## src/rtl/cpu_defs.sv

```systemverilog
// Shared CPU definitions: memory map, exception codes and the fetch entry record.
package cpu_defs;
  localparam logic [31:0] RESET_PC = 32'h0000_3000;
  localparam logic [31:0] IM_BASE  = 32'h0000_3000;
  localparam int          IM_WORDS = 4096;
  localparam int          IM_AW    = $clog2(IM_WORDS);
  localparam logic [31:0] IM_END   = IM_BASE + 32'(4 * IM_WORDS);
  localparam logic [4:0]  EXC_NONE = 5'd0;
  localparam logic [4:0]  EXC_ADEL = 5'd4;

  typedef struct packed {
    logic [31:0] pc;
    logic [31:0] instr;
    logic [4:0]  exc;
  } fetch_entry_t;

  // Misaligned or outside the instruction memory window.
  function automatic logic fetch_addr_err(input logic [31:0] pc);
    return (pc[1:0] != 2'b00) || (pc < IM_BASE) || (pc >= IM_END);
  endfunction
endpackage

```

## src/rtl/ifetch_buffer_if.sv

```systemverilog
// Fetch-stage bundle: PC register side, instruction BRAM side and decode side.
interface ifetch_buffer_if;
  import cpu_defs::*;

  logic [31:0]      PCF;
  logic             PCEn;
  logic [IM_AW-1:0] ImAddr;
  logic [31:0]      ImRdata;
  logic             StallD;
  logic             FlushD;
  logic             ValidD;
  logic [31:0]      InstrD;
  logic [31:0]      PCOutD;
  logic [4:0]       ExcD;

  modport master (
    input  PCF, ImRdata, StallD, FlushD,
    output PCEn, ImAddr, ValidD, InstrD, PCOutD, ExcD
  );

  modport slave (
    output PCF, ImRdata, StallD, FlushD,
    input  PCEn, ImAddr, ValidD, InstrD, PCOutD, ExcD
  );
endinterface

```

## src/rtl/fetch_fifo2.sv

```systemverilog
// Small FIFO of fetch entries with synchronous flush; head reads as zero when empty.
module fetch_fifo2
  import cpu_defs::*;
#(
  parameter int DEPTH = 2,
  parameter int CW    = $clog2(DEPTH + 1)
) (
  input  logic          Clk,
  input  logic          Reset,
  input  logic          push,
  input  logic          pop,
  input  logic          flush,
  input  fetch_entry_t  din,
  output fetch_entry_t  head,
  output logic [CW-1:0] count
);
  localparam int PW = (DEPTH > 1) ? $clog2(DEPTH) : 1;
  typedef logic [PW-1:0] ptr_t;

  fetch_entry_t   mem_reg [DEPTH];
  ptr_t           rd_ptr_reg, rd_ptr_next;
  ptr_t           wr_ptr_reg, wr_ptr_next;
  logic [CW-1:0]  count_reg, count_next;
  logic [DEPTH-1:0] wr_en;
  logic           do_push, do_pop;

  function automatic ptr_t ptr_inc(input ptr_t p);
    return (p == ptr_t'(DEPTH - 1)) ? '0 : p + 1'b1;
  endfunction

  assign do_push = push & ~flush;
  assign do_pop  = pop & (count_reg != '0) & ~flush;

  genvar gi;
  generate
    for (gi = 0; gi < DEPTH; gi++) begin : g_wr
      assign wr_en[gi] = do_push & (wr_ptr_reg == ptr_t'(gi));
    end
  endgenerate

  always_comb begin
    rd_ptr_next = rd_ptr_reg;
    wr_ptr_next = wr_ptr_reg;
    count_next  = count_reg;
    if (flush) begin
      rd_ptr_next = '0;
      wr_ptr_next = '0;
      count_next  = '0;
    end else begin
      if (do_push) wr_ptr_next = ptr_inc(wr_ptr_reg);
      if (do_pop)  rd_ptr_next = ptr_inc(rd_ptr_reg);
      count_next = count_reg + CW'(do_push) - CW'(do_pop);
    end
  end

  always_ff @(posedge Clk or posedge Reset) begin
    if (Reset) begin
      rd_ptr_reg <= '0;
      wr_ptr_reg <= '0;
      count_reg  <= '0;
      for (int i = 0; i < DEPTH; i++) mem_reg[i] <= '0;
    end else begin
      rd_ptr_reg <= rd_ptr_next;
      wr_ptr_reg <= wr_ptr_next;
      count_reg  <= count_next;
      for (int i = 0; i < DEPTH; i++) begin
        if (wr_en[i]) mem_reg[i] <= din;
      end
    end
  end

  assign head  = (count_reg != '0) ? mem_reg[rd_ptr_reg] : '0;
  assign count = count_reg;

  // The upstream credit logic must never push into a full buffer without a pop.
  assert property (@(posedge Clk) disable iff (Reset)
    !(do_push && !do_pop && count_reg == CW'(DEPTH)));
endmodule

```

## src/rtl/ifetch_buffer.sv

```systemverilog
// Fetch stage: issues PCF to the instruction BRAM, tracks the in-flight request
// and queues returned words so decode stalls never lose a fetched word.
module ifetch_buffer
  import cpu_defs::*;
#(
  parameter int DEPTH = 2
) (
  input  logic            Clk,
  input  logic            Reset,
  ifetch_buffer_if.master bus
);
  localparam int CW = $clog2(DEPTH + 1);
  localparam int OW = CW + 1;

  logic          inflight_v_reg;
  logic [31:0]   inflight_pc_reg;
  logic [4:0]    inflight_exc_reg;
  fetch_entry_t  push_entry, head;
  logic [CW-1:0] count;
  logic [OW-1:0] occupancy;
  logic          valid, pop, issue, push, addr_err;

  assign addr_err   = fetch_addr_err(bus.PCF);
  assign bus.ImAddr = IM_AW'((bus.PCF - IM_BASE) >> 2);

  assign valid     = (count != '0);
  assign pop       = valid & ~bus.StallD;
  // Only issue when the returning word is guaranteed a free slot.
  assign occupancy = OW'(count) + OW'(inflight_v_reg);
  assign issue     = ~bus.FlushD & (occupancy < OW'(DEPTH) + OW'(pop));
  assign bus.PCEn  = issue | bus.FlushD;

  assign push             = inflight_v_reg & ~bus.FlushD;
  assign push_entry.pc    = inflight_pc_reg;
  assign push_entry.exc   = inflight_exc_reg;
  assign push_entry.instr = (inflight_exc_reg != EXC_NONE) ? 32'h0 : bus.ImRdata;

  always_ff @(posedge Clk or posedge Reset) begin
    if (Reset) begin
      inflight_v_reg   <= 1'b0;
      inflight_pc_reg  <= '0;
      inflight_exc_reg <= EXC_NONE;
    end else begin
      inflight_v_reg <= issue;
      if (issue) begin
        inflight_pc_reg  <= bus.PCF;
        inflight_exc_reg <= addr_err ? EXC_ADEL : EXC_NONE;
      end
    end
  end

  fetch_fifo2 #(.DEPTH(DEPTH), .CW(CW)) u_fifo (
    .Clk   (Clk),
    .Reset (Reset),
    .push  (push),
    .pop   (pop),
    .flush (bus.FlushD),
    .din   (push_entry),
    .head  (head),
    .count (count)
  );

  assign bus.ValidD = valid;
  assign bus.InstrD = head.instr;
  assign bus.PCOutD = head.pc;
  assign bus.ExcD   = head.exc;
endmodule

```

## src/flat_wrapper.sv

```systemverilog
// flat-port wrapper written by rule: the top's interface ports become plain ports
module ifetch_buffer_flat import cpu_defs::*;
#(
  parameter int DEPTH = 2
)
  (Clk, Reset, bus_PCF, bus_ImRdata, bus_StallD, bus_FlushD, bus_PCEn, bus_ImAddr, bus_ValidD, bus_InstrD, bus_PCOutD, bus_ExcD);
  ifetch_buffer_if bus_i ();
  input  logic Clk;
  input  logic Reset;
  input wire logic [$bits(bus_i.PCF)-1:0] bus_PCF;
  input wire logic [$bits(bus_i.ImRdata)-1:0] bus_ImRdata;
  input wire logic [$bits(bus_i.StallD)-1:0] bus_StallD;
  input wire logic [$bits(bus_i.FlushD)-1:0] bus_FlushD;
  output wire logic [$bits(bus_i.PCEn)-1:0] bus_PCEn;
  output wire logic [$bits(bus_i.ImAddr)-1:0] bus_ImAddr;
  output wire logic [$bits(bus_i.ValidD)-1:0] bus_ValidD;
  output wire logic [$bits(bus_i.InstrD)-1:0] bus_InstrD;
  output wire logic [$bits(bus_i.PCOutD)-1:0] bus_PCOutD;
  output wire logic [$bits(bus_i.ExcD)-1:0] bus_ExcD;
  assign bus_i.PCF = bus_PCF;
  assign bus_i.ImRdata = bus_ImRdata;
  assign bus_i.StallD = bus_StallD;
  assign bus_i.FlushD = bus_FlushD;
  assign bus_PCEn = bus_i.PCEn;
  assign bus_ImAddr = bus_i.ImAddr;
  assign bus_ValidD = bus_i.ValidD;
  assign bus_InstrD = bus_i.InstrD;
  assign bus_PCOutD = bus_i.PCOutD;
  assign bus_ExcD = bus_i.ExcD;
  ifetch_buffer #(.DEPTH(DEPTH)) u_core (.Clk(Clk), .Reset(Reset), .bus(bus_i));
endmodule
```

## config.mk

```make
export PLATFORM = ihp-sg13g2
export DESIGN_NAME = ifetch_buffer_flat
export DESIGN_NICKNAME = d
export VERILOG_FILES = /design/src/rtl/cpu_defs.sv /design/src/rtl/ifetch_buffer_if.sv /design/src/rtl/fetch_fifo2.sv /design/src/rtl/ifetch_buffer.sv /design/src/flat_wrapper.sv
export SDC_FILE = /design/constraint.sdc
export NUM_CORES = 1
export LEC_CHECK = 0
export ABC_AREA = 1
export BUFFER_PORTS_ARGS = -buffer_cell sg13g2_buf_2
export CAP_MARGIN = 40
export CORE_ASPECT_RATIO = 1.1
export CORE_MARGIN = 20
export CORE_UTILIZATION = 30
export CTS_CLUSTER_DIAMETER = 30
export DETAILED_ROUTE_END_ITERATION = 10
export GPL_ROUTABILITY_DRIVEN = 1
export PLACE_DENSITY = 0.5
export SETUP_SLACK_MARGIN = 0.15
export SYNTH_ARGS = -nofsm -noshare
export SYNTH_HDL_FRONTEND = slang
export SYNTH_HIERARCHICAL = 1
export SYNTH_SLANG_ARGS = --single-unit
export TNS_END_PERCENT = 100
```

## constraint.sdc

```tcl
create_clock -name Clk -period 8.85 [get_ports Clk]
set_clock_uncertainty 0.15 [all_clocks]
set_input_delay 0.4425 -clock Clk [delete_from_list [all_inputs] [get_ports Clk]]
set_output_delay 0.4425 -clock Clk [all_outputs]
set_load 0.01 [all_outputs]
```

* Word-level counts from Yosys, hierarchy flattened
Index checks and enable logic that the tools add are counted.
** Cells by class
- $add $sub $neg :: 7
- $lt $le $gt $ge :: 4
- Mux-type cells :: 13
- Bitwise operators :: 13
- Reductions and logical operators :: 7
** Operator list (number)
- $mux 69 :: 4
- $ge 32x15->1 const B :: 1
- $lt 32x14->1 const B :: 1
- $mux 32 :: 1
- $sub 14x14->14 const B :: 1
- $and 1x1->1 :: 8
- $reduce_bool 2->1 :: 4
- $mux 1 :: 6
- $reduce_bool 5->1 :: 1
- $add 2x1->3 :: 1
- $add 2x1->3 const A :: 1
- $lt 3x3->1 :: 1
- $mux 3 :: 1
- $not 1->1 :: 3
- $add 1x1->1 const B :: 2
- $add 2x1->2 :: 1
- $ge 2x2->1 const B :: 1
- $logic_or 1x1->1 :: 2
- $mux 2 :: 1
- $not 1->2 :: 1
- $sub 2x1->2 :: 1
- $or 1x1->1 :: 1
** Storage, ports and cells
- Bits in registers :: 180
- Input bits :: 68
- Output and inout port bits :: 83
- Logic and storage cells :: 56

* Depth between registers and ports, before layout
Gate-level depths: netlist of run 1.
- Depth after elaboration :: 6
- Depth in mapped cells :: 10
- Gate-level depth less buffers :: 9

* Hierarchy
Netlist of run 1, hierarchy kept.
** Modules (own cells, without submodules)
- fetch_fifo2 :: instances 1, cells each 781, area an instance 12285.3 sq um
- ifetch_buffer :: instances 1, cells each 223, area an instance 3200.6 sq um

* Worst setup path before layout of run 1
No wires, ideal clock.
- Path type :: register to output
- Start point :: reg u_core.u_fifo.count_reg[0] (netlist: u_core/u_fifo/count[0])
- End point :: out bus_PCOutD[14]
- Arrival :: 0.739 ns
- Required time :: 8.257 ns
- Setup slack :: 7.518 ns
- Cell stages (with the launch flop) :: 8
- Path buffers :: 3
- Cells stage by stage :: dfrbpq_1 inv_1 nand2_1 buf_4 buf_8 buf_4 o21ai_1 a21oi_1
** Between the ends
- Cells in the longest elaborated chain, start to end :: 2
** Ends and longest elaborated chain
- start, declared :: RTL line fetch_fifo2.sv:23 : logic [CW-1:0] count_reg, count_next;
- start signal, assigned :: RTL line fetch_fifo2.sv:65 : count_reg <= count_next;
- $reduce_bool 2->1 :: RTL line fetch_fifo2.sv:72 : assign head = (count_reg != '0) ? mem_reg[rd_ptr_reg] : '0;
- $mux 69 :: RTL line fetch_fifo2.sv:72
- end, declared :: RTL line flat_wrapper.sv:18 : output wire logic [$bits(bus_i.PCOutD)-1:0] bus_PCOutD;
No other way between the ends.

* Worst setup path in the final report of run 1
- Start point :: reg u_core.u_fifo.rd_ptr_reg
- End point :: out bus_InstrD[21]
** Between the ends
- Cells in the longest elaborated chain, start to end :: 5
** Ends and longest elaborated chain
- start, declared :: RTL line fetch_fifo2.sv:21 : ptr_t rd_ptr_reg, rd_ptr_next;
- start signal, assigned :: RTL line fetch_fifo2.sv:63 : rd_ptr_reg <= rd_ptr_next;
- $not 1->2 (not written as such) :: RTL line fetch_fifo2.sv:72
- $mux 69 (not written as such) (3 in a row) :: RTL line fetch_fifo2.sv:72
- $mux 69 :: RTL line fetch_fifo2.sv:72
- end, declared :: RTL line flat_wrapper.sv:17 : output wire logic [$bits(bus_i.InstrD)-1:0] bus_InstrD;
No other way between the ends. The select of a mux whose other input is x is not followed.

==> results.toml, run 1 <==
[status]
status = "finished with violations"
failed_checks = "max-fanout violations"

[clock_network]
insertion_delay_ns = 0.37
clock_path_buffers = 3
ctsHtreeMaxLevel = 5
clk_pin_slew_ns = 0.03
root_buffer = "buf_8"
tritoncts = "done"
cts_setup_buffers = 0
cts.repair.resized = 0
cts_buffers = 49
clock_sinks = 176
cts_hold_buf = 0

[grt]
overflow = 0
grt_pass1_vias = 7334
antenna_found_initial = 0
grt_pass1_wl_mm = 47.64
grt_max_degree = 17
track_usage_pct = 5.718

[synthesis]
synth-seq-cells = 176
yosysWarnings = 5
synth.avg_cell_area_sq_um = 15.42
synth.distinct_cells = 21
ys_seq_area_share_pct = 55.68
synth_area_sq_mm = 0.01549
ys_top_cells_by_area = "dfrbpq_1, o21ai_1, nand2_1, inv_1, a21oi_1"
synth_top_area_cell = "dfrbpq_1"
synthCells = 1004
synth_top_area_share_pct = 55.68

[setup_path]
cp_top_family = "buffers and inverters"
cp.required_ns = 8.26
cp_cell_sequence = "inv_1, buf_1, buf_1, buf_1, buf_1, buf_1, o21ai_1, a21oi_1, buf_2"
end_kind = "output pin"
critical-path-max-stage-delay_ns = 0.21
arrival_ns = 1.90
crit_path_max_fanout = 8
crit_slowest_cell = "buf_1"
worst_path_most_repeated_cell = "buf_1"
start_kind = "register"
cp_num_buf_inv = 7
path_class = "reg -> out"

[finish]
design_area_sq_mm = 0.01825
drive_above_1_share_pct = 16.49
layout_commonest_cell = "o21ai_1"
layout.nets = 1315
post-route-util_pct = 36.06
fill_cells = 3386
area_delta_synth_final_pct = 17.87
final_cell_mix = "o21ai_1, inv_1, nand2_1"
largest_reg_flops = 138
antennaDiodeCount = 0

[die]
tap_cells = 0
ios = 151
die_width_um = 256.6
die-area_sq_mm = 0.07142
core_area_sq_mm = 0.05062
row_count = 62
die_h_um = 278.3
start_util_pct = 30.59

[power_and_ir_drop]
power.internal_uw = 1801
irDropWorstVdd_v = 0.001637
p_clk_share_pct = 36.9
power_frac_comb_pct = 6.3
seq_power_share_pct = 56.8
p_switching_uw = 372.4
swShare_pct = 17.12
p_per_area_mw_per_mm2 = 119.2
leakage_uw = 2.094

[placed_design]
io_buffers = 150
dp_hpwl_mm = 24.18
dpl_cell_area_sq_mm = 0.01666
dp_slack_ns = 6.683
gp_congestion = 0.5231

[route]
wl_per_cell_um = 24.11
ant_nets = 0
drcViolationCount = 0
detail_route.vias_per_cell = 5.356
drtPass1Iterations = 4
drtIter0Drc = 210
dr_total_vias = 6754
wirelength_mm = 30.41

[timing]
whs_ns = 0.09877
period_minus_slack_ns = 2.497
slew_headroom_pct = 89.54
final.setup.tns_ns = 0
period_share_pct = 28.21
rsz0062_at_grt = "false"
fin_ws_ns = 6.353
slew_violations = 0
drv_fanout = 1
hold_viol_final = 0
clock.fmax_mhz = 400.5
setup_viol = 0
worst_pin_slew_ns = 0.2624

[run]
max_cap_viol_count = 0

[worst_hold_path]
worstHoldPathType = "in -> reg"
-- cell usage after synthesis --
library cell and n:
buf_16 1, buf_1 18, a21oi_1 74, nand3_1 5, nand2_1 189, tielo 1
nor2_1 15, nor2b_2 2, nor3_1 2, xnor2_1 1, nand3b_1 1, buf_4 19
o21ai_1 241, nor2b_1 33, inv_2 2, buf_2 20, dfrbpq_1 176, buf_8 17
inv_1 181, xor2_1 1, nand2_2 5
-- power by group through the flow --
stage / Combinational (uW) / Clock [uW] / Sequential (uW)
6_report: 138 / 802 / 1240
5_1_grt: 161 / 854 / 1240
4_1_cts: 140 / 819 / 1240
3_5_place_dp: 139 / 0 / 1250
3_3_place_gp: 137 / 0 / 1250
2_1_floorplan: 103 / 0 / 1240
-- final timing paths --
check	start	to	slack (ns)	cells past startpoint
min	bus_PCF[2]	u_core/inflight_pc_reg[2]$_DFFE_PP0P_	0.1	3
max reg2reg	u_core/inflight_v_reg$_DFF_PP0_	u_core/u_fifo/mem_reg[112]$_DFFE_PP0P_	7.00	10
min reg2reg	u_core/inflight_pc_reg[8]$_DFFE_PP0P_	u_core/inflight_pc_reg[8]$_DFFE_PP0P_	0.13	2
max	u_core/u_fifo/rd_ptr_reg$_DFFE_PP0P_	bus_InstrD[21]	6.35	9
max in group asynchronous	Reset	u_core/u_fifo/mem_reg[23]$_DFFE_PP0P_	7.23	6
min in group asynchronous	Reset	u_core/inflight_pc_reg[18]$_DFFE_PP0P_	0.24	2
-- metrics by stage --
step                      total power [uW]  instances
after CTS                             2196       1261
final                                 2175       1261
after global placement                1383       1196
after global routing                  2258       1261
after detailed placement              1385       1196
after floorplan                       1344       1007
-- layout make-up --
| cell class | instances | area [sq um] | share of cell area [%] |
|---|---|---|---|
| clock buffer | 49 | 1504 | 8.241 |
| clock inverter | 16 | 87.09 | 0.4771 |
| multi-input combinational | 569 | 4823 | 26.42 |
| sequential | 176 | 8622 | 47.24 |
| timing repair buffer | 264 | 2188 | 11.99 |
| inverter | 183 | 999.7 | 5.477 |
| tie | 4 | 29.03 | 0.1590 |
-- cell families after synthesis --
group	count (synthesis)	share of synthesized area [%]
flops	176	55.68
compound gates	315	18.45
buf+inv	258	13.13
simple gates	252	12.50
xor+xnor	2	0.1875
other cells	1	0.04687
-- tightest hold or removal path: cells and delay by family --
kind | cells | cell delay (ns)
AOI/OAI and AO/OA | 1 | 0.05
buffers and inverters | 2 | 0.09
-- per-layer routing --
metal / wire length [um] / part of all wire, % / GRT usage, % / vias up
Metal3: 14330 / 47 / 9.745 / 18
Metal1: - / - / - / 3778
Metal5: 0 / 0 / 0 / -
Metal2: 15910 / 52 / 13.49 / 2958
Metal4: 167 / 0.55 / 0 / 0
No activity file was read; power rests on OpenSTA's default activity.
==> run 2: changes to the inputs <==
==> constraint.sdc (replaced) <==
create_clock -name Clk -period 2.4 [get_ports Clk]
set_clock_uncertainty 0.15 [all_clocks]
set_input_delay 0.12 -clock Clk [delete_from_list [all_inputs] [get_ports Clk]]
set_output_delay 0.12 -clock Clk [all_outputs]
set_load 0.01 [all_outputs]
==> run 2 against run 1 <==
The run still ends with max-fanout violations unresolved. Sequential share of layout area is 3.0 points lower. Core utilization is 2.4 points higher. Largest power group unchanged. First-iteration DRC count unchanged. Sequential cell count did not move. Non-clock buffer count increased by 81. Critical path type unchanged. Register-to-register slack got worse by 6.3 ns. Design area increased by 6.7%. Global-route usage increased by 0.28 points. Setup slack got worse by 5.9 ns. Via count rose by 4.7%.
==> results.toml, run 2 (synthesis results as in run 1) <==
[finish]
largest_reg_flops = 138
area_delta_synth_final_pct = 25.76
layout.nets = 1396
drive_above_1_share_pct = 16.24
antennaDiodeCount = 0
final_cell_mix = "o21ai_1, inv_1, nand2_1"
layout_commonest_cell = "o21ai_1"

[clock_network]
clock_sinks = 176
ctsHtreeMaxLevel = 5
insertion_delay_ns = 0.37
tritoncts = "done"
cts_setup_buffers = 0
clock_path_buffers = 3
cts_buffers = 49
cts.repair.resized = 0
root_buffer = "buf_8"
clk_pin_slew_ns = 0.03

[setup_path]
worst-r2r-setup-slack_ns = 0.67
path_class = "reg -> out"
end_kind = "output pin"
start_kind = "register"
cp.required_ns = 2.13
worst_path_most_repeated_cell = "buf_2"
critical-path-max-stage-delay_ns = 0.24
cp_num_buf_inv = 5
crit_slowest_cell = "dfrbpq_1"
crit-reg2reg-launch = "u_core/u_fifo/count[1]$_DFF_PP0_"
r2r-end = "u_core/u_fifo/count[0]$_DFF_PP0_"
crit_cells = 8
crit_path_max_fanout = 8
r2r_cells = 9
startpoint = "u_core/u_fifo/count[1]$_DFF_PP0_"
endpoint = "bus_InstrD[28]"
cp_cell_sequence = "inv_1, nand2_1, buf_2, buf_2, buf_1, o21ai_1, a21oi_1, buf_2"
arrival_ns = 1.65
cp_top_family = "buffers and inverters"

[timing]
hold_viol_final = 0
slew_violations = 0
rsz0062_at_grt = "false"
whs_ns = 0.1346
setup_viol = 0
fin_ws_ns = 0.4760
period_share_pct = 80.17
period_minus_slack_ns = 1.924
worst_pin_slew_ns = 0.2784
slew_headroom_pct = 88.90
drv_fanout = 1
final.setup.tns_ns = 0
clock.fmax_mhz = 519.7

[route]
drtPass1Iterations = 4
dr_total_vias = 7071
ant_nets = 0
drtIter0Drc = 210
detail_route.vias_per_cell = 5.269
wl_per_cell_um = 24.02
wirelength_mm = 32.24
drcViolationCount = 0

[grt]
grt_max_degree = 17
busiest_layer = "Metal2"
use_metal2_pct = 14.34
track_usage_pct = 6.002
metal4_usage_pct = 0
overflow = 0
grt_pass1_wl_mm = 49.64
grt_pass1_vias = 7575
grtUsagemetal3_pct = 10.09
antenna_found_initial = 0

[status]
failed_checks = "max-fanout violations"
status = "finished with violations"

[power_and_ir_drop]
irDropWorstVdd_v = 0.004233
leakage_uw = 2.056
p_per_area_mw_per_mm2 = 415.9
finalPower_uw = 8101

[worst_hold_path]
hold_path_startpoint = "u_core/u_fifo/rd_ptr_reg$_DFFE_PP0P_"
worstHoldPathType = "reg -> reg"

[placed_design]
gp_congestion = 0.5263
dp_hpwl_mm = 24.64
dp_slack_ns = 0.8283
io_buffers = 150

[die]
start_util_pct = 30.59
core_area_sq_mm = 0.05062
tap_cells = 0
ios = 151
die-area_sq_mm = 0.07142
row_count = 62
die_h_um = 278.3
die_width_um = 256.6

[run]
max_cap_viol_count = 0
==> run 2: final cells by class <==
type                       count  area [sq um]
multi-input combinational    569          4823
clock buffer                  49          1504
tie                            4         29.03
timing repair buffer         345          3409
inverter                     183          1002
clock inverter                16         87.09
sequential                   176          8622
fill                        3246         31150
==> run 2: per-stage QoR <==
step,utilization [%],instances,cell area (sq um)
3_5_place_dp,33.14,1209,16770
3_3_place_gp,33.14,1209,16770
6_report,38.47,1342,19480
5_1_grt,38.47,1342,19480
4_1_cts,38.47,1342,19480
2_1_floorplan,-,1007,15510
==> run 2: timing repair <==
| action | in CTS | in global routing |
|---|---|---|
| hold buffers | 68 | 0 |
| endpoints found under the hold margin | 110 | 0 |
| endpoints found under the setup margin | 0 | 0 |
==> run 2: where the power goes <==
part	internal (uW)	switching [uW]
clock	2000	963
combinational	268	314
sequential	4440	117
total	6700	1390
==> run 2: worst min path at each step <==
stage	to	slack, ns	cells past startpoint
after global routing	u_core/inflight_pc_reg[4]$_DFFE_PP0P_	0.13	4
after global placement	u_core/u_fifo/rd_ptr_reg$_DFFE_PP0P_	0.12	1
after floorplan	u_core/u_fifo/count[0]$_DFF_PP0_	0.03	1
after CTS	u_core/inflight_pc_reg[10]$_DFFE_PP0P_	0.12	4
after detailed placement	u_core/u_fifo/mem_reg[90]$_DFFE_PP0P_	0.13	2
final	u_core/u_fifo/rd_ptr_reg$_DFFE_PP0P_	0.13	1
==> run 2: per-layer routing <==
metal,vias up,wire (um)
Metal2,3116,17170
Metal5,-,0
Metal3,17,14980
Metal4,0,89
Metal1,3938,-
==> run 3: changes to the inputs <==
--- a/config.mk
+++ b/config.mk
@@ -14,7 +14,7 @@
 export CTS_CLUSTER_DIAMETER = 30
 export DETAILED_ROUTE_END_ITERATION = 10
 export GPL_ROUTABILITY_DRIVEN = 1
-export PLACE_DENSITY = 0.5
+export PLACE_DENSITY = 0.52
 export SETUP_SLACK_MARGIN = 0.15
 export SYNTH_ARGS = -nofsm -noshare
 export SYNTH_HDL_FRONTEND = slang
==> constraint.sdc (replaced) <==
create_clock -name Clk -period 1.77 [get_ports Clk]
set_clock_uncertainty 0.15 [all_clocks]
set_input_delay 0.0885 -clock Clk [delete_from_list [all_inputs] [get_ports Clk]]
set_output_delay 0.0885 -clock Clk [all_outputs]
set_load 0.01 [all_outputs]
==> run 3 against run 2 <==
The flow still finishes with violations (max-fanout violations). Clock power up 35%. Sequential power up 36%. First-iteration DRC count down 12%. Combinational power up 40%. Die area unchanged. Clock-buffer cell count unchanged. Highest routed layer unchanged.
==> results.toml, run 3 (synthesis results as in run 1) <==
[grt]
busiest_layer = "Metal2"
grtUsagemetal3_pct = 9.845
grt_pass1_vias = 7524
overflow = 0
grt_max_degree = 17
use_metal2_pct = 14.18
grt_pass1_wl_mm = 49.09
antenna_found_initial = 0
track_usage_pct = 5.897
metal4_usage_pct = 0

[finish]
drive_above_1_share_pct = 18.47
layout.nets = 1413
antennaDiodeCount = 0
final_cell_mix = "o21ai_1, inv_1, nand2_1"
largest_reg_flops = 138
area_delta_synth_final_pct = 28.00
post-route-util_pct = 39.16
layout_commonest_cell = "o21ai_1"

[setup_path]
arrival_ns = 1.63
cp.required_ns = 1.88
end_kind = "register"
crit_path_max_fanout = 5
start_kind = "register"
path_class = "reg -> reg"

[timing]
period_minus_slack_ns = 1.524
setup_viol = 0
period_share_pct = 86.08
hold_viol_final = 0
worst_pin_slew_ns = 0.2499
rsz0062_at_grt = "true"
slew_headroom_pct = 90.03
drv_fanout = 1
final.setup.tns_ns = 0
clock.fmax_mhz = 656.3
whs_ns = 0.1198
slew_violations = 0

[route]
drcViolationCount = 0
drtIter0Drc = 185
dr_total_vias = 7162
detail_route.vias_per_cell = 5.270
wl_per_cell_um = 23.32
ant_nets = 0
wirelength_mm = 31.70
drtPass1Iterations = 4

[clock_network]
clock_sinks = 176
clock_path_buffers = 3
tritoncts = "done"
insertion_delay_ns = 0.38
clk_pin_slew_ns = 0.03
ctsHtreeMaxLevel = 5
cts_buffers = 49
root_buffer = "buf_8"

[power_and_ir_drop]
p_per_area_mw_per_mm2 = 555.2
irDropWorstVdd_v = 0.01447
finalPower_uw = 11000
leakage_uw = 2.036

[die]
row_count = 62
die_width_um = 256.6
ios = 151
start_util_pct = 30.59
die_h_um = 278.3
die-area_sq_mm = 0.07142
core_area_sq_mm = 0.05062
tap_cells = 0

[status]
status = "finished with violations"
failed_checks = "max-fanout violations"

[placed_design]
io_buffers = 150
gp_congestion = 0.5203
dp_hpwl_mm = 24.44

[worst_hold_path]
worstHoldPathType = "in -> reg"

[run]
max_cap_viol_count = 0
==> run 3: cell count changes in the layout (fill, tap and decap cells not counted), sizes merged <==
cell  delta
buf     +17
==> run 3: final cells by class <==
| type | instances | area, sq um |
|---|---|---|
| clock inverters | 16 | 87.09 |
| tie cells | 4 | 29.03 |
| multi-input cells | 569 | 4832 |
| clock buffers | 49 | 1504 |
| repair buffers | 362 | 3734 |
| inverters | 183 | 1011 |
| flip-flops and latches | 176 | 8626 |
| fillers | 3248 | 30800 |
==> run 3: layer usage <==
metal,wire (um),up-vias
Metal5,0,-
Metal4,192,0
Metal3,14570,39
Metal2,16940,3142
Metal1,-,3981
==> run 3: repair_timing <==
| action | in CTS | in global routing |
|---|---|---|
| hold endpoints to repair | 116 | 0 |
| gates cloned | 0 | 0 |
| hold buffers | 68 | 0 |
| setup buffers | 0 | 0 |
| setup endpoints to repair | 61 | 62 |
| resized for setup | 15 | 20 |
==> run 3: metrics by stage <==
stage | setup WS [ns] | std cells | cell area, sq um
after floorplan | 0.6672 | 1007 | 15510
after global placement | 0.3868 | 1226 | 17000
after detailed placement | 0.3695 | 1226 | 17000
after CTS | 0.1571 | 1359 | 19740
after global routing | 0.1253 | 1359 | 19820
final | 0.2463 | 1359 | 19820
==> run 3: report_power, final <==
part / internal, uW / switching, uW
clock network: 2710 / 1300
registers: 6020 / 157
logic: 384 / 429
total: 9110 / 1890
==> run 3: path summary, 6_finish.rpt <==
check	from	endpoint	slack, ns	depth (start not counted)
max in group asynchronous	Reset	u_core/inflight_pc_reg[18]$_DFFE_PP0P_	0.70	5
min reg2reg	u_core/inflight_pc_reg[9]$_DFFE_PP0P_	u_core/inflight_pc_reg[9]$_DFFE_PP0P_	0.13	2
max	u_core/u_fifo/count[1]$_DFF_PP0_	u_core/u_fifo/count[0]$_DFF_PP0_	0.25	8
max reg2reg	u_core/u_fifo/count[1]$_DFF_PP0_	u_core/u_fifo/count[0]$_DFF_PP0_	0.25	8
min	bus_PCF[15]	u_core/inflight_pc_reg[15]$_DFFE_PP0P_	0.12	4
min in group asynchronous	Reset	u_core/inflight_pc_reg[10]$_DFFE_PP0P_	0.22	3
==> run 3: critical path: stages, from the launching register on <==
cell and delay, ns:
dfrbpq_2 0.21, inv_1 0.06, a21oi_1 0.13, nor2b_2 0.18
nand2_2 0.10, nand2_2 0.06, nor2_1 0.04, nor3_1 0.09
dlygate4sd3_1 0.38
